**config.mk**
```make
export PLATFORM = asap7
export DESIGN_NAME = sram_fifo_ctrl
export DESIGN_NICKNAME = d
export VERILOG_FILES = /design/src/rtl/sram_fifo_ctrl.sv
export SDC_FILE = /design/constraint.sdc
export NUM_CORES = 1
export LEC_CHECK = 0
export ABC_AREA = 1
export BUFFER_PORTS_ARGS = -buffer_cell BUFx2_ASAP7_75t_R
export CORE_MARGIN = 2.5
export CORE_UTILIZATION = 40
export CORNER = BC
export DETAILED_ROUTE_END_ITERATION = 10
export HOLD_SLACK_MARGIN = 5.0
export SETUP_SLACK_MARGIN = 2.0
export SYNTH_ARGS = -nofsm -noshare
export SYNTH_HDL_FRONTEND = slang
export SYNTH_SLANG_ARGS = --single-unit
```
**constraint.sdc**
```tcl
# times in ps, capacitances in fF
create_clock -name clk -period 410 [get_ports clk]
set_input_delay 20.5 -clock clk [delete_from_list [all_inputs] [get_ports clk]]
set_output_delay 20.5 -clock clk [all_outputs]
set_load 10 [all_outputs]
```
**src/rtl/sram_fifo_ctrl.sv**
```systemverilog
// sram_fifo_ctrl: FIFO controller over a single-port SRAM with a registered pop stage.
// Ports: clk, rst_n (async active-low); push_valid/push_data/push_ready (write side);
// pop_valid/pop_data/pop_ready (read side, pop_data registered); level (words held in SRAM);
// sram_addr/sram_din/sram_wr/sram_rd/sram_cs/sram_dout (SRAM port, combinational read).
// Option: define SRAM_FIFO_WATERMARK_EN to add almost_full (level >= AF_THRESH).
module sram_fifo_ctrl #(
    parameter int DW        = 8,
    parameter int AW        = 8,
    parameter int AF_THRESH = 252
) (
    input  logic          clk,
    input  logic          rst_n,
    input  logic          push_valid,
    input  logic [DW-1:0] push_data,
    output logic          push_ready,
    output logic          pop_valid,
    output logic [DW-1:0] pop_data,
    input  logic          pop_ready,
    output logic [AW:0]   level,
`ifdef SRAM_FIFO_WATERMARK_EN
    output logic          almost_full,
`endif
    output logic [AW-1:0] sram_addr,
    output logic [DW-1:0] sram_din,
    output logic          sram_wr,
    output logic          sram_rd,
    output logic          sram_cs,
    input  logic [DW-1:0] sram_dout
);
    logic [AW-1:0] wr_ptr, rd_ptr;
    logic          rd_sel, wr_sel;
    // Reads win the single SRAM port so the pop register never starves.
    // level is cleared by reset, so rd_sel is already 0 while rst_n is low.
    always_comb begin
        rd_sel     = (level != '0) && (!pop_valid || pop_ready);
        push_ready = rst_n && !rd_sel && !level[AW];
        wr_sel     = push_ready && push_valid;
        sram_cs    = rd_sel || wr_sel;
        sram_rd    = rd_sel;
        sram_wr    = wr_sel;
        sram_addr  = rd_sel ? rd_ptr : wr_sel ? wr_ptr : '0;
        sram_din   = wr_sel ? push_data : '0;
    end
`ifdef SRAM_FIFO_WATERMARK_EN
    assign almost_full = level >= (AW+1)'(AF_THRESH);
`endif
    always_ff @(posedge clk or negedge rst_n) begin
        if (!rst_n) begin
            wr_ptr    <= '0;
            rd_ptr    <= '0;
            level     <= '0;
            pop_valid <= 1'b0;
            pop_data  <= '0;
        end else begin
            if (rd_sel) begin
                pop_data  <= sram_dout;
                pop_valid <= 1'b1;
                rd_ptr    <= rd_ptr + 1'b1;
            end else if (pop_valid && pop_ready) begin
                pop_valid <= 1'b0;
            end
            if (wr_sel) wr_ptr <= wr_ptr + 1'b1;
            level <= level + (AW+1)'(wr_sel) - (AW+1)'(rd_sel);
        end
    end
endmodule
```
; ---- Word level (Yosys, flattened, before mapping)
; Cells that the tools add are included.
[totals]
register_bits = 34
input_bits = 20
wordCells = 26
[op_classes]
add_sub_neg = 4
mux = 5
n_reduce_logical = 12
[op_table]
columns = operator, n
row1 = 2-to-1 mux 8 bit, 3
row2 = adder 8 x 1 -> 8 bit (second input constant), 2
row3 = adder 9 x 1 -> 9 bit, 1
row4 = nonzero test 9 bit, 1
row5 = subtractor 9 x 1 -> 9 bit, 1
row6 = logical AND 1 bit, 5
row7 = zero test 1 bit, 3
row8 = logical OR 1 bit, 2
row9 = 2-to-1 mux 1 bit, 2
row10 = nonzero test 2 bit, 1

; ---- Depth between registers and ports, before layout
; Gate-level depths: netlist of run 1.
[logic_depth]
word_depth = 9
ltp_mapped = 11
depth_no_buf = 10

; ---- Least setup slack after synthesis of run 1
; No wires, ideal clock.
[synth_timing]
path_type = register to register
startpoint = reg level[8]
endpoint = reg level[6]
setup_ps = 14.7
t_arrival_ps = 243.4
required_ps = 395.3
setup_slack_ps = 152.0
path_stages_with_launch = 11
n_path_buf = 0
synth_period_minus_slack_ps = 258.0
cell_sequence = DFFASRHQNx1 INVx1 NOR2x1 NAND2x1 OAI21x1 OAI21x1 NAND2x2 OAI21x1 AOI21x1 OAI21x1 XOR2x2
[synth_via]
elab_chain_len = 8
[synth_rtl]
columns = item, line_no
row1 = from (decl), 19  ; output logic [AW:0] level,
row2 = from (signal assigned), 63  ; level <= level + (AW+1)'(wr_sel) - (AW+1)'(rd_sel);
row3 = nonzero test 9 bit, 35  ; rd_sel = (level != '0) && (!pop_valid || pop_ready);
row4 = logical AND 1 bit, 35
row5 = zero test 1 bit, 36  ; push_ready = rst_n && !rd_sel && !level[AW];
row6 = logical AND 1 bit (2 in a row), 36
row7 = logical AND 1 bit, 37  ; wr_sel = push_ready && push_valid;
row8 = adder 9 x 1 -> 9 bit, 63
row9 = subtractor 9 x 1 -> 9 bit (*), 63
; Every way passes the cells marked *; elsewhere a longest branch is shown, timed or not.
; A chain may end at the register's enable or synchronous reset.

; ---- Worst setup path after layout of run 1
[layout_timing]
startpoint = reg level[2]
endpoint = out sram_addr[0]
[layout_via]
elab_chain_len = 8
[layout_rtl]
columns = item, line_no
row1 = nonzero test 9 bit (*), 35
row2 = logical AND 1 bit (*), 35
row3 = zero test 1 bit, 36
row4 = logical AND 1 bit (2 in a row), 36
row5 = logical AND 1 bit, 37
row6 = 2-to-1 mux 8 bit, 41  ; sram_addr = rd_sel ? rd_ptr : wr_sel ? wr_ptr : '0;
row7 = 2-to-1 mux 8 bit (*), 41
row8 = to (decl), 23  ; output logic [AW-1:0] sram_addr,
; Marks and branches as above.

==> summary.md, run 1 <==
| Metric | Value |
|---|---|
| Leak pwr | `19.76 nW` |
| TritonCTS Sinks | `34` |
| Die width | `13.67 um` |
| CTS buffer count | `5` |
| WP data arrival | `300 ps` |
| Post-synthesis cell area | `between 30 and 40 um2` |
| Gr usage total | `4.204%` |
| Largest area contributor in the netlist | `DFFASRHQNx1` |
| I/O pin count | `58` |
| Post-Synthesis Cells | `211` |
| Port Buffers | `between 50 and 60` |
| Max Clock Skew | `3.359 ps` |
| Hpwl dp | `519.7 um` |
| Setup TNS | `0 ps` |
| Seq cells post-synth | `34` |
| Wire length on M2 | `219 um` |
| Routed wl M4 | `65 um` |
| Worst EP required | `390 ps` |
| Worst-skew pair later-pin latency | `between 30 and 40 ps` |
| Number of antenna repair diodes | `0` |
| 1st-iter DRT viols | `30` |
| Top cells by area, synth | `DFFASRHQNx1, XOR2x2, INVx1` |
| Area of the die | `186.7 um2` |
| Status | `finished, final reports clean` |
| Util after Layout | `54.29%` |
| Max transition margin | `74.84%` |
| Final Net Count | `339` |
| Count of different cell masters after synthesis | `27` |
| CTS tree | `built` |
| Hold WS | `13.29 ps` |
| DIE HEIGHT | `13.67 um` |
| Core area | `71.86 um2` |
| Max FO, Critical Path | `15` |
| Post-route DRC | `0` |
| Number of global-route vias before repair | `1980` |
| Final period utilization | `around 78%` |
| Area share of the largest cell type after synthesis | `42.91%` |
| Reg clk slew, reported paths | `between 20 and 30 ps` |
| CP Capture Type | `output pin` |
| Layout area overhead | `29.90%` |
| Final Hold Viols | `0` |
| Worst-margin pin slew | `80.51 ps` |
| Setup Crit Path Kind | `flip-flop to output pin` |
| Reported max-cap violation count | `0` |
| Mean area per synthesized cell | `0.1423 um2` |
| GRT overflow | `0` |
| Fin. max-slew vios | `0` |
| Postcts setup bufs | `0` |
| DRT Wirelength | `641 um` |
| Crit path from | `level[2]` |
| RSZ-0062 raised after global routing | `no` |
| Reg-to-Reg Start | `level[2]` |
| CTS Root Buffer Type | `BUFx2` |
| Largest net degree at the start of global routing | `35` |
| Fill count | `408` |
| Seq/Total Area, Yosys | `42.91%` |
| Initial Util | `41.79%` |
| Pwr dens | `22090 mW/mm2` |
| Fraction of layout cells with a size suffix above 1 | `37.81%` |
| First-pass GRT wire length | `983 um` |
| DP Worst Slack | `136.2 ps` |
| GPL Wtd Cong | `0.5327` |
| Router iterations before antenna repair | `3` |
| Num rows | `31` |
| Peak supply drop | `4.475 mV` |
| Min-delay worst type | `primary input to async pin` |
| Multi-input logic area | `between 10 and 15 um2` |
| M3 wire len | `307 um` |
| CTS Buffer Depth | `2` |
| Final Critical Period | `320.3 ps` |
| Final worst setup slack | `89.69 ps` |
| Vias post-DR | `2102` |
| PostCTS Resize Cnt | `0` |
| WL/cell | `1.678 um` |
| Final ANT Viol Nets | `0` |
| Final setup fails | `0` |
| Via density | `about 5.5` |
| Hold_buf cts | `17` |
| F_max | `between 3000 and 4000 MHz` |
| Startpoint Class | `flip-flop` |
| H-tree depth | `2` |
| YS warnings | `1` |
| Register area | `12.89 um2` |
==> routing by layer <==
metal,track usage [%],vias to the layer above,share of wire [%]
M7,0,-,0
M3,8.118,106,48
M5,1.759,2,7.6
M6,0,0,0
M1,-,829,-
M4,2.286,50,10
M2,8.448,1115,34
==> power by group <==
group	internal [W]	leakage [nW]	switching (W)	total, W
registers	0.000186	4.03	0.0000540	0.000240
clock network	0.0000506	0.723	0.0000440	0.0000946
logic	0.000220	15.0	0.000308	0.000527
==> cell usage in the layout, fill, tap and decap left out, drive strengths merged, types with 2 or more instances in the layout <==
cell type and n:
BUF 83, INV 43, DFFASRHQN 34, TIEHI 34
NOR2 23, XOR2 23, AO21 13, AND3 13
NAND2 13, OAI21 9, AOI21 8, AO32 5
AND2 5, XNOR2 5, OR4 4, NAND3 2
==> worst max-delay path, cell delays in order, from the launching register on <==
cell         delay (ps)
DFFASRHQNx1          58
NAND2x1              25
NOR2x2               14
AOI21x1              38
NOR2x2               38
NAND2x2              26
NOR2x2               13
AO21x1               17
BUFx2                25
==> cells by family after synthesis <==
family                 share of synthesized area, %
AND/OR/NAND/NOR                               19.90
buffers and inverters                         8.689
AO/OA/AOI/OAI                                 13.16
flip-flops                                    42.91
XOR/XNOR                                      15.19
other                                        0.1456
==> state kept, by name, indices dropped and copies added (netlist names) <==
register / count
level: 9
pop_data: 8
rd_ptr: 8
wr_ptr: 8
pop_valid: 1
==> final cells by class <==
cell class / count / share of cell area [%]
Clock inverter: 1 / 0.1868
Tap cell: 62 / 4.634
Multi-Input combinational cell: 126 / 37.14
Inverter: 42 / 4.783
Sequential cell: 34 / 33.03
Tie cell: 34 / 3.812
Timing Repair Buffer: 76 / 14.28
Clock buffer: 7 / 2.130
==> synthesized netlist by cell type <==
cell and instances:
NAND2x2 3, OR5x1 1, NOR2x1 20, INVx1 40, OR4x1 4, AO21x1 13, AND3x1 13, OAI22x1 1
AND2x2 4, OAI21x1 9, BUFx2 5, AOI21x1 8, BUFx3 1, AO32x1 5, TIEHIx1 1, AND2x4 1
OA21x2 1, INVx2 2, XOR2x2 20, XNOR2x1 2, NAND2x1 10, BUFx6f 2, NOR2x2 3, NAND3x1 2
XOR2x1 3, DFFASRHQNx1 34, XNOR2x2 3
==> path summary, 6_finish.rpt <==
kind                                end  slack, ps  depth (start not counted)
max                        sram_addr[0]         90                          8
min                         pop_data[4]         13                          3
max reg2reg                   wr_ptr[2]        138                          8
min reg2reg                   wr_ptr[7]         41                          1
max in group asynchronous      level[6]        373                          3
min in group clk              pop_valid         15                          3
==> stage by stage <==
step | total power, W | instance area (um2) | std cells
after global placement | 0.0007724 | 36.87 | 357
after floorplan | 0.0007092 | 31.48 | 244
after detailed placement | 0.0007720 | 36.87 | 357
after CTS | 0.0008699 | 39.02 | 382
after global routing | 0.0008943 | 39.02 | 382
final | 0.0008620 | 39.02 | 382
Note: power is estimated with default switching activity, not from simulation.
==> run 2, diff against run 1 <==
Settings changed: PLACE_DENSITY from default to 0.66.
Clock period 410 ps to 270 ps, I/O delays scaled along.
==> summary.md, run 2 (synthesis gave the netlist of run 1 again) <==
| Metric | Value |
|---|---|
| Worst EP required | `257 ps (was 390 ps)` |
| Final ANT Viol Nets | `0 (unchanged)` |
| Final worst setup slack | `16.57 ps (was 89.69 ps)` |
| First-pass GRT wire length | `1.010 mm (was 983 um)` |
| Util after Layout | `55.16% (was 54.29%)` |
| Status | `finished, final reports clean (unchanged)` |
| Vias post-DR | `2115 (was 2102)` |
| Max reg flops | `9 (unchanged)` |
| Number of antenna repair diodes | `0 (unchanged)` |
| I/O pin count | `58 (unchanged)` |
| TritonCTS Sinks | `34 (unchanged)` |
| Largest stage delay, worst path | `56 ps (was 58 ps)` |
| Reg clk slew, reported paths | `24 ps (was 25 ps)` |
| Most frequent cells in the layout | `BUFx2, INVx1, DFFASRHQNx1, TIEHIx1 (unchanged)` |
| Fill count | `429 (was 408)` |
| Min-delay worst type | `primary input to flip-flop (was primary input to async pin)` |
| Register area | `12.89 um2 (unchanged)` |
| Fin. max-slew vios | `0 (unchanged)` |
| M3 wire len | `310 um (was 307 um)` |
| Top delay family on crit path | `flip-flops (was simple AND/OR/NAND/NOR gates)` |
| Worst-path cell chain | `NAND3x1, NOR2x1, AOI21x1, NOR2x2, BUFx3, AO32x1, BUFx2 (was NAND2x1, NOR2x2, AOI21x1, NOR2x2, NAND2x2, NOR2x2, AO21x1, BUFx2)` |
| DRT Wirelength | `643 um (was 641 um)` |
| Reported max-cap violation count | `0 (unchanged)` |
| Switch share | `46.39% (was 47.07%)` |
| CTS Root Buffer Type | `BUFx2 (unchanged)` |
| Flop pwr share | `26.0% (was 27.9%)` |
| Max FO, Critical Path | `14 (was 15)` |
| Commonest non-fill, non-tap cell in the layout | `BUFx2 (unchanged)` |
| Final Net Count | `347 (was 339)` |
| 1st-iter DRT viols | `26 (was 30)` |
| CP Buf/Inv Count | `2 (was 1)` |
| Num rows | `31 (unchanged)` |
| Number of global-route vias before repair | `2076 (was 1980)` |
| Post-route DRC | `0 (unchanged)` |
| Router iterations before antenna repair | `2 (was 3)` |
| Pwr dens | `33440 mW/mm2 (was 22090 mW/mm2)` |
| GPL Wtd Cong | `0.5427 (was 0.5327)` |
| CTS Buffer Depth | `2 (unchanged)` |
| Max transition margin | `75.14% (was 74.84%)` |
| Switching Power | `0.0006149 W (was 0.0004057 W)` |
| Setup Crit Path Kind | `flip-flop to output pin (unchanged)` |
| Final setup fails | `0 (unchanged)` |
| DIE HEIGHT | `13.67 um (unchanged)` |
| Setup TNS | `0 ps (unchanged)` |
| CP max-delay cell | `DFFASRHQNx1 (unchanged)` |
| RSZ-0062 raised after global routing | `no (unchanged)` |
| Peak supply drop | `6.026 mV (was 4.475 mV)` |
| Routed wl M4 | `63 um (was 65 um)` |
| WP data arrival | `240 ps (was 300 ps)` |
| Worst-margin pin slew | `79.55 ps (was 80.51 ps)` |
| PostCTS Resize Cnt | `0 (unchanged)` |
| Core area | `71.86 um2 (unchanged)` |
| DP Worst Slack | `31.33 ps (was 136.2 ps)` |
| Internal power | `0.0007107 W (was 0.0004562 W)` |
| Largest net degree at the start of global routing | `35 (unchanged)` |
| Via density | `5.437 (was 5.503)` |
| Gr usage total | `4.238% (was 4.204%)` |
| Most flop-heavy register | `level (unchanged)` |
| H-tree depth | `2 (unchanged)` |
| Layout area overhead | `31.99% (was 29.90%)` |
| Wire length on M2 | `215 um (was 219 um)` |
| Final Critical Period | `~250 ps` |
| Combinational fraction of design power | `63.7% (was 61.2%)` |
| Initial Util | `41.79% (unchanged)` |
| CP Capture Type | `output pin (unchanged)` |
| Final period utilization | `93.86%` |
| CTS buffer count | `5 (unchanged)` |
| Clk pwr share | `10.2% (was 11.0%)` |
| Port Buffers | `57 (unchanged)` |
| F_max | `3946 MHz` |
| Die width | `13.67 um (unchanged)` |
| Final Hold Viols | `0 (unchanged)` |
| GRT overflow | `0 (unchanged)` |
| WL/cell | `1.653 um (was 1.678 um)` |
| Hpwl dp | `528 um (was 519.7 um)` |
| Fraction of layout cells with a size suffix above 1 | `39.14% (was 37.81%)` |
| Worst-skew pair later-pin latency | `38 ps (about the same)` |
| CTS tree | `built (unchanged)` |
| Startpoint Class | `flip-flop (unchanged)` |
| Multi-input logic area | `14.49 um2 (unchanged)` |
| Leak pwr | `20.25 nW (was 19.76 nW)` |
| Max Clock Skew | `3.939 ps (was 3.359 ps)` |
| Area of the die | `186.7 um2 (unchanged)` |
## run 2: metrics by stage
stage	power, W	hold slack [ps]	area [um2]	instances
after global placement	0.001194	28.43	37.40	363
final	0.001326	9.257	39.64	389
after CTS	0.001339	8.408	39.64	389
after global routing	0.001375	7.095	39.64	389
after detailed placement	0.001197	28.51	37.40	363
after floorplan	0.001077	-3.404	31.48	244
## run 2: cell type report
class	instances	area share, %
Clock buffer	7	2.096
Inverter	42	4.708
Timing Repair Buffer	84	15.81
Tap cell	62	4.561
Multi-Input combinational cell	126	36.56
Tie cell	34	3.751
Sequential cell	34	32.51
## run 2: per-layer routing
layer | share of wire [%] | vias up | global-route usage, %
M1 | - | 844 | -
M7 | 0 | - | 0
M2 | 33 | 1125 | 7.877
M6 | 0 | 0 | 0
M4 | 9.8 | 46 | 2.157
M3 | 48 | 100 | 8.691
M5 | 8.2 | 0 | 1.978
## run 2: path summary, 6_finish.rpt
kind | from | to | slack (ps) | cells after the start
max | level[8] | sram_addr[5] | 17 | 7
min | pop_ready | pop_valid | 9 | 3
max reg2reg | level[8] | level[5] | 34 | 10
min reg2reg | wr_ptr[7] | wr_ptr[7] | 42 | 1
max in group asynchronous | rst_n | level[0] | 239 | 3
min in group asynchronous | rst_n | pop_valid | 10 | 3
## run 2: what timing repair did
item,in CTS,in global routing
setup buffers,2,0
hold buffers,17,0
hold endpoints to repair,42,0
setup endpoints to repair,14,0
## run 2: power groups by stage
stage,logic (W),clock network (W),registers [W]
6_report,0.000845,0.000136,0.000345
5_1_grt,0.000879,0.000144,0.000352
4_1_cts,0.000855,0.000138,0.000346
3_5_place_dp,0.000845,0,0.000352
3_3_place_gp,0.000843,0,0.000351
2_1_floorplan,0.000725,0,0.000352
## run 2: worst reg2reg max path, stage by stage, from the launching register on
cell         delay [ps]
DFFASRHQNx1          56
NAND3x1              24
NOR2x1               12
AOI21x1              20
BUFx3                23
XOR2x1               21
NAND2x1               9
OAI21x1              13
NAND2x1              13
OAI21x1              14
XNOR2x1              17
==> run 3, diff against run 2 <==
==> constraint.sdc (replaced) <==
# times in ps, capacitances in fF
create_clock -name clk -period 270 [get_ports clk]
set_input_delay 54 -clock clk [delete_from_list [all_inputs] [get_ports clk]]
set_output_delay 54 -clock clk [all_outputs]
set_load 10 [all_outputs]
==> summary.md, run 3 (synthesis gave the netlist of run 1 again) <==
| Metric | Value |
|---|---|
| H-tree depth | `2 (unchanged)` |
| Cell Count Post-Placement | `364 (was 363)` |
| I/O pin count | `58 (unchanged)` |
| CP most frequent cell | `NOR2x2` |
| Max transition margin | `76.06% (was 75.14%)` |
| First-pass GRT wire length | `1.038 mm (was 1.010 mm)` |
| Final setup fails | `1 (was 0)` |
| Die width | `13.67 um (unchanged)` |
| Worst reg2reg path depth | `11 (was 10)` |
| DIE HEIGHT | `13.67 um (unchanged)` |
| Via density | `5.556 (was 5.437)` |
| GRT overflow | `0 (unchanged)` |
| Final Critical Period | `270.8 ps (was 253.4 ps)` |
| WP data arrival | `217 ps (was 240 ps)` |
| Most frequent cells in the layout | `BUFx2, INVx1, DFFASRHQNx1, TIEHIx1, BUFx3 (was BUFx2, INVx1, DFFASRHQNx1, TIEHIx1)` |
| Fill count | `403 (was 429)` |
| GPL Wtd Cong | `0.5269 (was 0.5427)` |
| Worst Hold Depth | `2 (was 3)` |
| Layout area overhead | `38.74% (was 31.99%)` |
| Worst-margin pin slew | `76.62 ps (was 79.55 ps)` |
| Post-route DRC | `0 (unchanged)` |
| Final Hold Viols | `0 (unchanged)` |
| Area of the die | `186.7 um2 (unchanged)` |
| Hold_buf cts | `0 (was 17)` |
| Final ANT Viol Nets | `0 (unchanged)` |
| Status | `finished with violations (was finished, final reports clean)` |
| CP max-delay cell | `DFFASRHQNx1 (unchanged)` |
| Final Net Count | `349 (was 347)` |
| CP Capture Type | `output pin (unchanged)` |
| Max reg flops | `9 (unchanged)` |
| Largest stage delay, worst path | `52 ps (was 56 ps)` |
| Fraction of layout cells with a size suffix above 1 | `41.82% (was 39.14%)` |
| Worst EP required | `216 ps (was 257 ps)` |
| WL/cell | `1.727 um (was 1.653 um)` |
| Port Buffers | `57 (unchanged)` |
| CTS buffer count | `5 (unchanged)` |
| Final worst setup slack | `-0.7585 ps (was 16.57 ps)` |
| Pwr dens | `33490 mW/mm2 (was 33440 mW/mm2)` |
| Violated checks | `negative setup slack` |
| Worst-path cell chain | `NAND3x1, NOR2x1, AOI21x1, NOR2x2, NAND2x2, NOR2x2, AO21x2, BUFx6f (was NAND3x1, NOR2x1, AOI21x1, NOR2x2, BUFx3, AO32x1, BUFx2)` |
| RSZ-0062 raised after global routing | `yes (was no)` |
| Non-Filler Instances | `392 (was 389)` |
| Core area | `71.86 um2 (unchanged)` |
| Hpwl dp | `536.8 um (was 528 um)` |
| Reg-to-Reg Start | `level[8] (unchanged)` |
| Number of antenna repair diodes | `0 (unchanged)` |
| Most flop-heavy register | `level (unchanged)` |
| CTS Buffer Depth | `2 (unchanged)` |
| Max FO, Critical Path | `6 (was 14)` |
| Leak pwr | `23.35 nW (was 20.25 nW)` |
| Initial Util | `41.79% (unchanged)` |
| Worst-skew pair later-pin latency | `38 ps (about the same)` |
| CTS tree | `built (unchanged)` |
| Setup Crit Path Kind | `flip-flop to output pin (unchanged)` |
| CTS Root Buffer Type | `BUFx2 (unchanged)` |
| Largest net degree at the start of global routing | `35 (unchanged)` |
| Reg clk slew, reported paths | `23 ps (was 24 ps)` |
| Num rows | `31 (unchanged)` |
| Peak supply drop | `7.671 mV (was 6.026 mV)` |
| F_max | `3693 MHz (was 3946 MHz)` |
| Vias post-DR | `2178 (was 2115)` |
| Worst hold start | `sram_dout[6] (was pop_ready)` |
| Commonest non-fill, non-tap cell in the layout | `BUFx2 (unchanged)` |
| Router iterations before antenna repair | `3 (was 2)` |
| Final period utilization | `100.3% (was 93.86%)` |
| Gr usage total | `4.391% (was 4.238%)` |
| Reported max-cap violation count | `0 (unchanged)` |
| Final Power | `0.001395 W (was 0.001326 W)` |
| Fin. max-slew vios | `0 (unchanged)` |
| Number of global-route vias before repair | `2080 (was 2076)` |
| TritonCTS Sinks | `34 (unchanged)` |
| Hold endpoint | `pop_data[6] (was pop_valid)` |
| DRT Wirelength | `677 um (was 643 um)` |
| Startpoint Class | `flip-flop (unchanged)` |
| Max Clock Skew | `3.349 ps (was 3.939 ps)` |
| R2r endpoint | `rd_ptr[7] (was level[5])` |
| Min-delay worst type | `primary input to flip-flop (unchanged)` |
| Worst R2R Setup Slack | `19 ps (was 34 ps)` |
| 1st-iter DRT viols | `23 (was 26)` |
[run 3: layer usage]
layer	wire, um	global-route usage (%)	vias to the layer above
M5	59	1.934	0
M3	331	8.691	109
M6	0	0	0
M2	211	8.391	1174
M4	75	2.502	47
M7	0	0	-
M1	-	-	848
[run 3: repair_timing]
item	4_1_cts	5_1_grt
pin swaps	7	5
endpoints found under the setup margin	19	18
setup buffers	10	11
gates resized for setup	31	29
[run 3: layout make-up]
| type | instances | area (um2) | share of cell area, % |
|---|---|---|---|
| Clock buffer | 8 | 0.8456 | 2.029 |
| Inverter | 42 | 1.895 | 4.549 |
| Multi-Input combinational cell | 126 | 14.58 | 34.99 |
| Sequential cell | 34 | 12.89 | 30.93 |
| Tap cell | 62 | 1.808 | 4.339 |
| Tie cell | 34 | 1.487 | 3.569 |
| Timing Repair Buffer | 86 | 8.165 | 19.59 |
[run 3: worst max path at each step]
stage	slack, ps	startpoint	cells after the start	endpoint
finish	-0.8	level[8]	8	sram_addr[0]
global route	-13	level[2]	8	sram_addr[0]
CTS	-7	level[3]	8	sram_addr[0]
detailed placement	21	level[8]	7	sram_addr[6]
global placement	25	level[0]	7	sram_addr[6]
floorplan	-3	level[2]	6	sram_addr[0]
[run 3: stage by stage]
stage | instance area [um2] | utilization (%) | TNS, ps | hold slack [ps] | worst slack, ps
6_report | 41.67 | 57.98 | -0.7585 | 26.75 | -0.7585
5_1_grt | 41.67 | 57.98 | -72.89 | 24.06 | -13.49
4_1_cts | 40.17 | 55.89 | -15.17 | 25.53 | -7.281
3_5_place_dp | 37.63 | 52.36 | 0 | 41.69 | 21.21
3_3_place_gp | 37.63 | 52.36 | 0 | 40.93 | 24.53
2_1_floorplan | 31.58 | - | -3.290 | 37.10 | -3.290
[run 3: critical path: cells and delay by family (launching register included)]
| family | cells | cell delay (ps) |
|---|---|---|
| AND/OR/NAND/NOR | 5 | 73 |
| flip-flops | 1 | 52 |
| AO/OA/AOI/OAI | 2 | 36 |
| buffers and inverters | 1 | 16 |
[run 3: power by group]
part,internal [W],switching [W],total (W),leakage [nW]
clock network,0.0000711,0.0000636,0.000135,0.641
logic,0.000409,0.000514,0.000923,18.7
registers,0.000282,0.0000554,0.000338,4.03
total,0.000762,0.000633,0.00140,23.4
